**config.mk**
```make
export PLATFORM = asap7
export DESIGN_NAME = snn_inference_ctrl
export DESIGN_NICKNAME = d
export VERILOG_FILES = /design/src/rtl/snn_inference_ctrl.sv
export SDC_FILE = /design/constraint.sdc
export NUM_CORES = 1
export LEC_CHECK = 0
export BUFFER_PORTS_ARGS = -buffer_cell BUFx2_ASAP7_75t_R
export CAP_MARGIN = 30
export CORE_MARGIN = 1
export CORE_UTILIZATION = 56
export CORNER = BC
export CTS_CLUSTER_SIZE = 28
export DETAILED_ROUTE_END_ITERATION = 8
export PLACE_DENSITY = 0.86
export REMOVE_ABC_BUFFERS = 1
export SYNTH_ARGS = -nofsm -noshare
export SYNTH_HDL_FRONTEND = slang
export SYNTH_SLANG_ARGS = --single-unit
```
**constraint.sdc**
```tcl
# times in ps, capacitances in fF
create_clock -name clk_i -period 260 [get_ports clk_i]
set_input_delay 13 -clock clk_i [delete_from_list [all_inputs] [get_ports clk_i]]
set_output_delay 13 -clock clk_i [all_outputs]
set_load 10 [all_outputs]
```
**src/rtl/snn_inference_ctrl.sv**
```systemverilog
// ---------------------------------------------------------------------------
// snn_inference_ctrl
//
// Sequencer for the spiking classifier. A start request clears the LIF
// network and its readout counters, then the latched input spike pattern is
// held on the input layer for NUM_STEPS timesteps. The layer pipeline is then
// drained for DRAIN_CYCLES timesteps with the stimulus zeroed. Finally the
// per-class spike counters are scanned through an external select/mux to
// find the winning class (ties go to the lowest index). The result is
// reported with a one-cycle done pulse and held until the next result.
//
// Ports:
//   clk_i        clock
//   rst_ni       asynchronous active-low reset
//   start_i      start request, honoured only while idle
//   abort_i      cancel a running inference (returns to idle, no done)
//   pattern_i    input spike pattern, latched on an accepted start
//   stim_o       pattern driven to the input layer (zero outside RUN)
//   net_en_o     network/counter advance enable (RUN and DRAIN)
//   net_clr_o    synchronous clear of membranes and spike counters (CLEAR)
//   cnt_sel_o    spike counter select (scan index during SCAN, else 0)
//   cnt_i        selected counter value, combinational from cnt_sel_o
//   busy_o       high in every state except IDLE
//   done_o       one-cycle pulse when class_o/max_count_o are updated
//   class_o      winning class index
//   max_count_o  spike count of the winning class
// ---------------------------------------------------------------------------
module snn_inference_ctrl #(
  parameter int WIDTH_P      = 8,
  parameter int NUM_CLASSES  = 10,
  parameter int NUM_STEPS    = 64,
  parameter int DRAIN_CYCLES = 3
) (
  input  logic               clk_i,
  input  logic               rst_ni,
  input  logic               start_i,
  input  logic               abort_i,
  input  logic [WIDTH_P-1:0] pattern_i,
  output logic [WIDTH_P-1:0] stim_o,
  output logic               net_en_o,
  output logic               net_clr_o,
  output logic [3:0]         cnt_sel_o,
  input  logic [WIDTH_P-1:0] cnt_i,
  output logic               busy_o,
  output logic               done_o,
  output logic [3:0]         class_o,
  output logic [WIDTH_P-1:0] max_count_o
);

  typedef enum logic [2:0] {
    S_IDLE,
    S_CLEAR,
    S_RUN,
    S_DRAIN,
    S_SCAN,
    S_DONE
  } state_t;

  state_t             state;
  logic [WIDTH_P-1:0] pattern_q;
  logic [7:0]         step_cnt;
  logic [3:0]         scan_idx;
  logic [WIDTH_P-1:0] best_val;
  logic [3:0]         best_idx;

  logic               take;
  logic [WIDTH_P-1:0] best_val_nxt;
  logic [3:0]         best_idx_nxt;

  // The scan index register drives the counter mux directly, so the value
  // on cnt_i always belongs to the index being evaluated this cycle.
  assign cnt_sel_o = scan_idx;

  // Running argmax. The first scan cycle seeds the best registers; later
  // cycles replace only on a strictly greater (unsigned) count, which keeps
  // ties on the lowest index.
  always_comb begin
    take         = (scan_idx == 4'd0) || (cnt_i > best_val);
    best_val_nxt = best_val;
    best_idx_nxt = best_idx;
    if (take) begin
      best_val_nxt = cnt_i;
      best_idx_nxt = scan_idx;
    end
  end

  // All outputs are registered: each transition sets the outputs that belong
  // to the state being entered.
  always_ff @(posedge clk_i or negedge rst_ni) begin
    if (!rst_ni) begin
      state       <= S_IDLE;
      pattern_q   <= '0;
      step_cnt    <= '0;
      scan_idx    <= '0;
      best_val    <= '0;
      best_idx    <= '0;
      stim_o      <= '0;
      net_en_o    <= 1'b0;
      net_clr_o   <= 1'b0;
      busy_o      <= 1'b0;
      done_o      <= 1'b0;
      class_o     <= '0;
      max_count_o <= '0;
    end else if (abort_i && (state != S_IDLE)) begin
      // Abort wins over every transition; the previous result is kept.
      state     <= S_IDLE;
      step_cnt  <= '0;
      scan_idx  <= '0;
      stim_o    <= '0;
      net_en_o  <= 1'b0;
      net_clr_o <= 1'b0;
      busy_o    <= 1'b0;
      done_o    <= 1'b0;
    end else begin
      case (state)
        S_IDLE: begin
          if (start_i) begin
            pattern_q <= pattern_i;
            state     <= S_CLEAR;
            net_clr_o <= 1'b1;
            busy_o    <= 1'b1;
          end
        end

        S_CLEAR: begin
          state     <= S_RUN;
          net_clr_o <= 1'b0;
          net_en_o  <= 1'b1;
          stim_o    <= pattern_q;
          step_cnt  <= '0;
        end

        S_RUN: begin
          if (step_cnt == 8'(NUM_STEPS - 1)) begin
            step_cnt <= '0;
            stim_o   <= '0;
            if (DRAIN_CYCLES == 0) begin
              state    <= S_SCAN;
              net_en_o <= 1'b0;
              scan_idx <= '0;
            end else begin
              state <= S_DRAIN;
            end
          end else begin
            step_cnt <= step_cnt + 8'd1;
          end
        end

        S_DRAIN: begin
          if (step_cnt == 8'(DRAIN_CYCLES - 1)) begin
            step_cnt <= '0;
            state    <= S_SCAN;
            net_en_o <= 1'b0;
            scan_idx <= '0;
          end else begin
            step_cnt <= step_cnt + 8'd1;
          end
        end

        S_SCAN: begin
          best_val <= best_val_nxt;
          best_idx <= best_idx_nxt;
          if (scan_idx == 4'(NUM_CLASSES - 1)) begin
            state       <= S_DONE;
            scan_idx    <= '0;
            done_o      <= 1'b1;
            class_o     <= best_idx_nxt;
            max_count_o <= best_val_nxt;
          end else begin
            scan_idx <= scan_idx + 4'd1;
          end
        end

        S_DONE: begin
          state  <= S_IDLE;
          done_o <= 1'b0;
          busy_o <= 1'b0;
        end

        default: begin
          state <= S_IDLE;
        end
      endcase
    end
  end

endmodule

```
==> impl_metrics.json, run 1 <==
{
  "hold_path.class": "input port to async pin",
  "max_freq_ghz": 4.04,
  "fin_crit_sh_pct": 95.3,
  "final_design_area_no_fill_um2": 58.9,
  "die_w_um": 11.2,
  "dp_hpwl_um": 629,
  "post-place-ws_ps": 10.5,
  "grt_pass1_vias": 3367,
  "cap_violations": 0,
  "io_pins": 48,
  "htreeDepth": 3,
  "dr.pass1.iters": 4,
  "yosys-top-cells-area": "DFFASRHQNx1 (47%), AO21x1 (5.7%), OA21x2 (5.1%)",
  "clockPowerShare_pct": 15.0,
  "final_cell_mix": "BUFx2 (98), DFFASRHQNx1 (59), TIEHIx1 (59)",
  "placed_cell_area_um2": 54.3,
  "nets": 497,
  "synth_top_area_share_pct": 46.9,
  "track_usage_pct": 9.36,
  "syn_area_per_cell_um2": 0.144,
  "cp.arrival_ps": 280,
  "cp_max_fo": 12,
  "final_core_util_pct": 72.0,
  "cts_buffers": 9,
  "dp_cells": 489,
  "power-per-cell-area_mw_per_mm2": 26800,
  "slowest_delay_ps": 56,
  "power.leakage_nw": 29.9,
  "cts_tree": "done",
  "violations": "negative hold slack",
  "tns_ps": 0,
  "via_per_inst": 6.42,
  "intPower_uw": 881,
  "status": "finished, violations left",
  "antennaDiodeCount": 0,
  "relSlewSlack_pct": 37.7,
  "path_buf_inv": 0,
  "startpoint_type": "register",
  "layout_commonest_cell": "BUFx2",
  "core_area_um2": 81.8,
  "report.final.setup_viol": 0,
  "synthFlopType": "DFFASRHQNx1",
  "root_buffer": "BUFx2",
  "period_minus_slack_ps": 248,
  "power.switching_uw": 700,
  "routed_wl_um": 909,
  "vdd_drop_max_uv": 8070,
  "worst_slack_ps": 12.3,
  "cts_sinks": 59,
  "ys_async_sr_fraction_pct": 100,
  "yosysSeqAreaShare_pct": 46.9,
  "drc_errors": 0,
  "vias": 3516,
  "drtAntennaViolNets": 0,
  "stdcell_count": 548,
  "crit_chain": "XNOR2x2 -> OR5x1 -> OR3x1 -> OA211x2 -> NAND2x1 -> OA21x2",
  "criticalPathCategory": "register to register",
  "pwr-share-seq_pct": 34.0,
  "syn2layout_area_growth_pct": 23.7,
  "grt_max_degree": 60,
  "grt_pass1_wl_mm": 1.53,
  "postSynthCellCount": 330,
  "synth_top_cell_by_area": "DFFASRHQNx1",
  "yosysWarnings": 1,
  "syn_area_um2": 47.6,
  "swShare_pct": 44.3,
  "worst_setup_path_end_kind": "register",
  "crit_required_ps": 293,
  "final_layout_size_suffix_gt1_share_pct": 34.0,
  "path_clk_slew_ps": 26,
  "grt_overflow": 0,
  "drv_slew": 0,
  "rows": 33,
  "dieArea_um2": 126,
  "globalplace.congestion": 0.530,
  "clock_latency_ps": 46,
  "rsz0062_at_grt": "no",
  "ys_seq_elements": 59,
  "tightest_slew_ps": 199,
  "wl_per_cell_um": 1.66,
  "path_delay_family": "simple AND/OR/NAND/NOR gates",
  "first_iter_violations": 90,
  "initial_core_util_pct": 58.3,
  "clockBufferDepth": 2,
  "holdWs_ps": -3.85,
  "port_buffers": 47,
  "clock_skew_ps": 4.16,
  "post_cts_resized": 0,
  "synth_cell_types": 36,
  "die_y_um": 11.2,
  "p_comb_share_pct": 51.0,
  "crit_slowest_cell": "DFFASRHQNx1",
  "hold_viol": 2
}
-- cells in the mapped netlist, drive strengths merged (2+ instances only) --
cell type / n
DFFASRHQN: 59
INV: 42
AO21: 35
NOR2: 26
OA21: 24
NAND2: 19
OAI21: 19
BUF: 17
OR3: 17
AND2: 10
AOI22: 9
AND3: 8
OR2: 7
OR4: 6
XNOR2: 6
AND4: 4
AOI21: 3
OR5: 3
AOI211: 2
NOR3: 2
OAI22: 2
XOR2: 2
-- power by group through the flow --
stage / sequential [mW] / combinational (mW) / clock [mW]
final: 0.538 / 0.807 / 0.237
after global routing: 0.545 / 0.837 / 0.249
after CTS: 0.537 / 0.801 / 0.238
after detailed placement: 0.547 / 0.761 / 0
after global placement: 0.543 / 0.751 / 0
after floorplan: 0.549 / 0.635 / 0
-- metrics by stage --
| stage | hold slack [ps] | power, mW |
|---|---|---|
| after floorplan | -3.90 | 1.18 |
| after global placement | 27.7 | 1.29 |
| after detailed placement | 28.1 | 1.31 |
| after CTS | 1.10 | 1.58 |
| after global routing | -2.00 | 1.63 |
| final | -3.85 | 1.58 |
-- final timing paths --
kind,from,endpoint,slack (ps),depth (start not counted)
worst max register to register,best_val[0],best_idx[0],12,6
min in group clk_i,pattern_i[1],pattern_q[1],2,4
worst min register to register,best_idx[3],best_idx[3],38,1
max in group asynchronous,rst_ni,class_o[2],217,1
worst min-delay path,rst_ni,step_cnt[1],-4,1
worst max-delay path,best_val[0],best_idx[0],12,6
-- worst reg2reg max path, stage by stage, from the launching register on --
cell and delay (ps):
DFFASRHQNx1 56, XNOR2x2 31, OR5x1 39, OR3x1 26
OA211x2 49, NAND2x1 16, OA21x2 19
-- state kept, by name, indices dropped and copies added (netlist names) --
register     flops
best_val         8
max_count_o      8
pattern_q        8
step_cnt         8
stim_o           8
best_idx         4
class_o          4
cnt_sel_o        4
state            3
busy_o           1
done_o           1
net_clr_o        1
net_en_o         1
-- what timing repair did --
item | in CTS | in global routing
setup buffers | 0 | 0
hold buffers | 41 | 1
endpoints found under the setup margin | 0 | 3
endpoints found under the hold margin | 27 | 1
-- logic make-up (layout without fill, tap and decap cells) --
logic type | Yosys count | count (layout) | share of synthesized area [%]
xor gates and xnor gates | 8 | 8 | 2.78
DFF | 59 | 59 | 46.9
other | 1 | 59 | 0.0918
and+or+nand+nor | 104 | 104 | 20.1
AOI/OAI and AO/OA | 98 | 99 | 22.4
adders and majority gates | 1 | 1 | 0.275
buffers and inverters | 59 | 152 | 7.37
-- cell type report --
class / count / area, um2
Tie cell: 59 / 2.58
Sequential cell: 59 / 22.4
Inverter: 42 / 1.84
Clock buffer: 10 / 0.889
Multi-Input combinational cell: 212 / 21.8
Tap cell: 66 / 1.92
Clock inverter: 6 / 0.554
Timing Repair Buffer: 94 / 6.93
Fill cell: 399 / 22.9
-- routing by layer --
metal / wire, um / GRT usage, %
M5: 35 / 3.75
M4: 106 / 2.52
M2: 316 / 21.0
M6: 0 / 0
M3: 451 / 18.7
M7: 0 / 0
No activity file was read; power rests on OpenSTA's default activity.
==> inputs of run 2 (changes only) <==
--- a/config.mk
+++ b/config.mk
@@ -12,7 +12,7 @@
 export CORNER = BC
 export CTS_CLUSTER_SIZE = 28
 export DETAILED_ROUTE_END_ITERATION = 8
-export PLACE_DENSITY = 0.86
+export PLACE_DENSITY = 0.89
 export REMOVE_ABC_BUFFERS = 1
 export SYNTH_ARGS = -nofsm -noshare
 export SYNTH_HDL_FRONTEND = slang
==> run 2 against run 1 <==
Compared with the run above: the flow now finishes without violations; wire length decreased by 3.1%; global-route usage decreased by 0.47 points; sequential share of layout area up 0.10 points; via count rose by 0.94%; first-iteration DRC count grew 21%; sequential power is 0.9% lower; clock skew is 0.40 ps lower; register-to-register slack improved by 4 ps; highest routed layer unchanged; power grew 0.42%.
==> impl_metrics.json, run 2 (same netlist as run 1, synthesis figures left out) <==
{
  "status": "finished clean",
  "port_buffers": 47,
  "worst_setup_path_end_kind": "register",
  "drtAntennaViolNets": 0,
  "final_layout_size_suffix_gt1_share_pct": 33.2,
  "hold_start": "cnt_i[4]",
  "ff2ff_path_depth": 6,
  "core_area_um2": 81.8,
  "relSlewSlack_pct": 39.5,
  "slowest_delay_ps": 54,
  "drc_errors": 0,
  "power.leakage_nw": 30.0,
  "dp_cells": 491,
  "post-place-ws_ps": 13.2,
  "max_freq_ghz": 4.11,
  "wl_per_cell_um": 1.63,
  "dr.pass1.iters": 4,
  "worstReg2RegEnd": "best_idx[2]",
  "cp.arrival_ps": 275,
  "globalplace.congestion": 0.531,
  "period_minus_slack_ps": 244,
  "tightest_slew_ps": 194,
  "m3_length_um": 434,
  "worst_slack_ps": 16.5,
  "hold_path.class": "input port to register",
  "holdWs_ps": 2.53,
  "htreeDepth": 3,
  "clock_latency_ps": 45,
  "seqCellArea_um2": 22.4,
  "fillCellCount": 399,
  "post_cts_resized": 0,
  "grt_pass1_vias": 3190,
  "syn2layout_area_growth_pct": 23.3,
  "vdd_drop_max_uv": 7250,
  "nets": 491,
  "hold_viol": 0,
  "drv_slew": 0,
  "placed_cell_area_um2": 54.5,
  "final_design_area_no_fill_um2": 58.8,
  "dieArea_um2": 126,
  "route.layer.m2.wl_um": 298,
  "path_buf_inv": 0,
  "routed_wl_um": 881,
  "io_pins": 48,
  "die_w_um": 11.2,
  "report.final.setup_viol": 0,
  "crit_slowest_cell": "DFFASRHQNx1",
  "vias": 3549,
  "final_cell_mix": "BUFx2 (93), DFFASRHQNx1 (59), TIEHIx1 (59)",
  "die_y_um": 11.2,
  "clock_skew_ps": 3.77,
  "layout_commonest_cell": "BUFx2",
  "final_core_util_pct": 71.8,
  "cp_max_fo": 12,
  "tns_ps": 0,
  "m4_wirelength_um": 98,
  "crit_chain": "XNOR2x2 -> OR5x1 -> OR3x1 -> OA211x2 -> NAND2x1 -> OA21x2",
  "power-per-cell-area_mw_per_mm2": 27000,
  "clockBufferDepth": 2,
  "path_clk_slew_ps": 21,
  "regToRegStartpoint": "best_val[0]",
  "crit_required_ps": 291,
  "startpoint_type": "register",
  "grt_overflow": 0,
  "grt_pass1_wl_mm": 1.44,
  "via_per_inst": 6.55,
  "cts_tree": "done",
  "stdcell_count": 542,
  "path_delay_family": "simple AND/OR/NAND/NOR gates",
  "min_to": "max_count_o[4]",
  "cts_sinks": 59,
  "fin_crit_sh_pct": 93.7,
  "rows": 33,
  "rsz0062_at_grt": "no",
  "cts_buffers": 9,
  "dp_hpwl_um": 597,
  "multi_input_area_um2": 21.8,
  "track_usage_pct": 8.90,
  "rrSetupSlack_ps": 16,
  "grt_max_degree": 60,
  "root_buffer": "BUFx2",
  "cap_violations": 0,
  "criticalPathCategory": "register to register",
  "first_iter_violations": 109,
  "min_delay_path_depth": 4,
  "power_mw": 1.59,
  "initial_core_util_pct": 58.3,
  "antennaDiodeCount": 0
}
-- run 2: cell count changes in the layout (fill, tap and decap cells not counted) --
cell and change:
INVx3 -1, BUFx3 +2, BUFx8 +2, BUFx2 -5, INVx5 -3, INVx4 -2
BUFx12 +1
-- run 2: timing repair --
action / CTS / global route
setup buffers: 0 / 0
setup endpoints to repair: 0 / 1
hold buffers: 33 / 1
hold endpoints to repair: 27 / 1
-- run 2: report_power, final --
| part | total [mW] | leakage [nW] | switching (mW) | internal (mW) |
|---|---|---|---|---|
| sequential | 0.533 | 6.75 | 0.0972 | 0.436 |
| combinational | 0.788 | 22.0 | 0.445 | 0.342 |
| clock | 0.268 | 1.28 | 0.122 | 0.146 |
-- run 2: final cells by class --
type / count / area share (%)
tie: 59 / 4.39
tap: 66 / 3.28
sequential: 59 / 38.1
clock buffer: 16 / 2.88
timing repair buffer: 88 / 11.1
multi-input combinational: 212 / 37.2
inverter: 42 / 3.13
-- run 2: worst max-delay path by stage --
stage                            from           to  slack, ps  cells past startpoint
after CTS                 best_val[7]  best_idx[0]          9                      6
after detailed placement  best_val[7]  best_idx[0]         13                      6
after floorplan              state[0]  best_idx[0]          9                      6
after global routing      best_val[7]  best_idx[2]          9                      6
final                     best_val[0]  best_idx[2]         16                      6
after global placement    best_val[7]  best_idx[2]         18                      6
-- run 2: metal layers --
metal	global-route usage (%)	vias up	part of all wire, %
M7	0	-	0
M6	0	0	0
M5	4.52	0	5.7
M4	2.19	47	11
M3	17.3	244	49
M2	19.9	1925	34
M1	-	1333	-
-- run 2: worst register-to-register path: cells and delay by family, from the launching register on --
family / cells / stage delay [ps]
AO/OA/AOI/OAI: 2 / 66
flip-flops: 1 / 54
XOR/XNOR: 1 / 30
AND/OR/NAND/NOR: 3 / 81
==> inputs of run 3 (changes only) <==
--- a/config.mk
+++ b/config.mk
@@ -5,6 +5,8 @@
 export SDC_FILE = /design/constraint.sdc
 export NUM_CORES = 1
 export LEC_CHECK = 0
+export ABC_AREA = 1
+export ABC_CLOCK_PERIOD_IN_PS = 260
 export BUFFER_PORTS_ARGS = -buffer_cell BUFx2_ASAP7_75t_R
 export CAP_MARGIN = 30
 export CORE_MARGIN = 1
@@ -12,7 +14,7 @@
 export CORNER = BC
 export CTS_CLUSTER_SIZE = 28
 export DETAILED_ROUTE_END_ITERATION = 8
-export PLACE_DENSITY = 0.89
+export PLACE_DENSITY = 0.88
 export REMOVE_ABC_BUFFERS = 1
 export SYNTH_ARGS = -nofsm -noshare
 export SYNTH_HDL_FRONTEND = slang
==> run 3 against run 2 <==
Compared with the run above: cell count is 15% higher; register-to-register slack is essentially flat; highest routed layer unchanged; sequential share of layout area is 3.9 points lower; largest cell class is now multi-input combinational cells; the run now ends with negative hold slack unresolved; clock power down 18%.
==> impl_metrics.json, run 3 <==
{
  "final_layout_size_suffix_gt1_share_pct": 31.1,
  "via_per_inst": 5.87,
  "synth_comb_area_leader": "simple AND/OR/NAND/NOR gates",
  "rrSetupSlack_ps": 16,
  "synth_top_area_share_pct": 41.0,
  "cp_max_fo": 7,
  "path_clk_slew_ps": 27,
  "report.final.setup_viol": 0,
  "root_buffer": "BUFx2",
  "hold_viol": 1,
  "yosysMostFrequentCell": "INVx1",
  "io_pins": 48,
  "synth-compound-area-share_pct": 18.0,
  "clock_skew_ps": 3.97,
  "synth_top_cell_by_area": "DFFASRHQNx1",
  "status": "finished, violations left",
  "die_y_um": 11.9,
  "vias": 3654,
  "die_w_um": 11.9,
  "dr.pass1.iters": 3,
  "violations": "negative hold slack",
  "synth-simple-area-share_pct": 28.1,
  "wl_per_cell_um": 1.55,
  "dieArea_um2": 141,
  "holdWs_ps": -0.349,
  "cts_tree": "done",
  "clockBufferDepth": 2,
  "yosys-top-cells-area": "DFFASRHQNx1 (41%), NAND2x1 (9.5%), AOI21x1 (7.7%)",
  "synthFlopType": "DFFASRHQNx1",
  "core_area_um2": 95.5,
  "globalplace.congestion": 0.521,
  "syn2layout_area_growth_pct": 20.0,
  "post_cts_resized": 0,
  "grt_pass1_wl_mm": 1.64,
  "cp.arrival_ps": 277,
  "drtAntennaViolNets": 0,
  "grt_max_degree": 60,
  "cts_sinks": 59,
  "rows": 36,
  "yosysSeqAreaShare_pct": 41.0,
  "clock_latency_ps": 47,
  "track_usage_pct": 9.07,
  "startpoint_type": "register",
  "ys_async_sr_fraction_pct": 100,
  "synth_xor_area_share_pct": 4.70,
  "rsz0062_at_grt": "no",
  "grt_overflow": 0,
  "layout_commonest_cell": "BUFx2",
  "relSlewSlack_pct": 35.8,
  "yosysWarnings": 1,
  "stdcell_count": 622,
  "max_freq_ghz": 4.09,
  "hold_path.class": "input port to async pin",
  "port_buffers": 47,
  "criticalPathCategory": "register to register",
  "crit_required_ps": 293,
  "worstReg2RegEnd": "state[1]",
  "ff2ff_path_depth": 10,
  "antennaDiodeCount": 0,
  "postSynthCellCount": 403,
  "tns_ps": 0,
  "vdd_drop_max_uv": 7750,
  "syn_area_per_cell_um2": 0.135,
  "grt_pass1_vias": 3632,
  "synthAdderAreaFrac_pct": 0,
  "cts_buffers": 9,
  "tightest_slew_ps": 206,
  "routed_wl_um": 963,
  "worst_setup_path_end_kind": "register",
  "cap_violations": 0,
  "period_minus_slack_ps": 244,
  "fin_crit_sh_pct": 94.0,
  "htreeDepth": 3,
  "nets": 565,
  "ys_top_cells_by_count": "INVx1 (66), DFFASRHQNx1 (59), NAND2x1 (59)",
  "initial_core_util_pct": 57.1,
  "dp_cells": 572,
  "drc_errors": 0,
  "regToRegStartpoint": "state[2]",
  "synth_cell_types": 28,
  "ys_seq_elements": 59,
  "power.leakage_nw": 33.5,
  "first_iter_violations": 38,
  "fillCellCount": 446,
  "drv_slew": 0,
  "final_cell_mix": "BUFx2 (90), INVx1 (66), NAND2x1 (59), DFFASRHQNx1 (59), TIEHIx1 (59)",
  "syn_area_um2": 54.5,
  "power-per-cell-area_mw_per_mm2": 27700,
  "dp_hpwl_um": 675
}
==> run 3: cell types whose count changed after synthesis, sizes merged, moves of 5 or more <==
| cell | before | now |
|---|---|---|
| BUF | 17 | 12 |
| OR2 | 7 | 0 |
| OR3 | 17 | 0 |
| XOR2 | 2 | 12 |
| AO21 | 35 | 17 |
| NAND2 | 19 | 68 |
| AOI21 | 3 | 36 |
| INV | 42 | 69 |
| OA21 | 24 | 6 |
| AND2 | 10 | 23 |
| AOI22 | 9 | 0 |
| NOR2 | 26 | 57 |
==> run 3: where the power goes <==
part / internal, mW / switching (mW)
combinational: 0.394 / 0.670
clock: 0.0662 / 0.153
sequential: 0.416 / 0.112
total: 0.876 / 0.935
==> run 3: cell type report <==
class | instances | area, um2 | area share [%]
clock buffer | 9 | 0.656 | 1.00
sequential | 59 | 22.4 | 34.2
timing repair buffer | 85 | 6.31 | 9.65
inverter | 69 | 3.06 | 4.68
clock inverter | 7 | 0.642 | 0.980
tap | 72 | 2.10 | 3.21
multi-input combinational | 262 | 27.7 | 42.4
tie | 59 | 2.58 | 3.94
==> run 3: how the worst max path moves through the flow <==
| stage | start | end | slack, ps | depth (start not counted) |
|---|---|---|---|---|
| floorplan | state[0] | stim_o[1] | 25 | 7 |
| global placement | best_val[7] | class_o[2] | 36 | 8 |
| detailed placement | best_val[7] | class_o[1] | 33 | 8 |
| CTS | state[2] | state[1] | 18 | 10 |
| global route | state[2] | state[1] | 6 | 10 |
| finish | state[2] | state[1] | 16 | 10 |
==> run 3: metrics by stage <==
stage | setup WS, ps | hold WS (ps) | area, um2 | util, % | power (mW)
global route | 6.16 | 0.380 | 65.4 | 68.5 | 1.88
detailed placement | 33.1 | 27.8 | 61.7 | 64.5 | 1.55
CTS | 18.1 | 0.436 | 65.4 | 68.5 | 1.81
floorplan | 25.0 | -3.90 | 55.7 | - | 1.41
global placement | 35.7 | 27.7 | 61.7 | 64.5 | 1.54
finish | 15.6 | -0.349 | 65.4 | 68.5 | 1.81
==> run 3: metal layers <==
metal | GRT usage (%) | routed length [um]
M7 | 0 | 0
M6 | 0 | 0
M5 | 1.84 | 19
M4 | 3.46 | 91
M3 | 19.5 | 507
M2 | 19.4 | 345
==> run 3: logic make-up (layout without fill, tap and decap cells) <==
group                  count (synthesis)  after routing
flip-flops                            59             59
AO/OA/AOI/OAI                         88             88
buffers and inverters                 81            170
XOR/XNOR                              16             16
AND/OR/NAND/NOR                      158            158
other                                  1             59
==> run 3: timing repair <==
| action | CTS | global route |
|---|---|---|
| endpoints found under the hold margin | 25 | 0 |
| setup buffers | 0 | 0 |
| setup endpoints to repair | 0 | 0 |
| hold buffers | 34 | 0 |
==> run 3: critical path, stage by stage (launching register included) <==
cell         delay [ps]
DFFASRHQNx1          60
INVx1                19
NOR2x1               20
NAND2x1              12
INVx1                12
OAI21x1              16
NOR2x2               13
AOI21x1              35
NAND2x2              16
OAI21x1              11
BUFx2                15
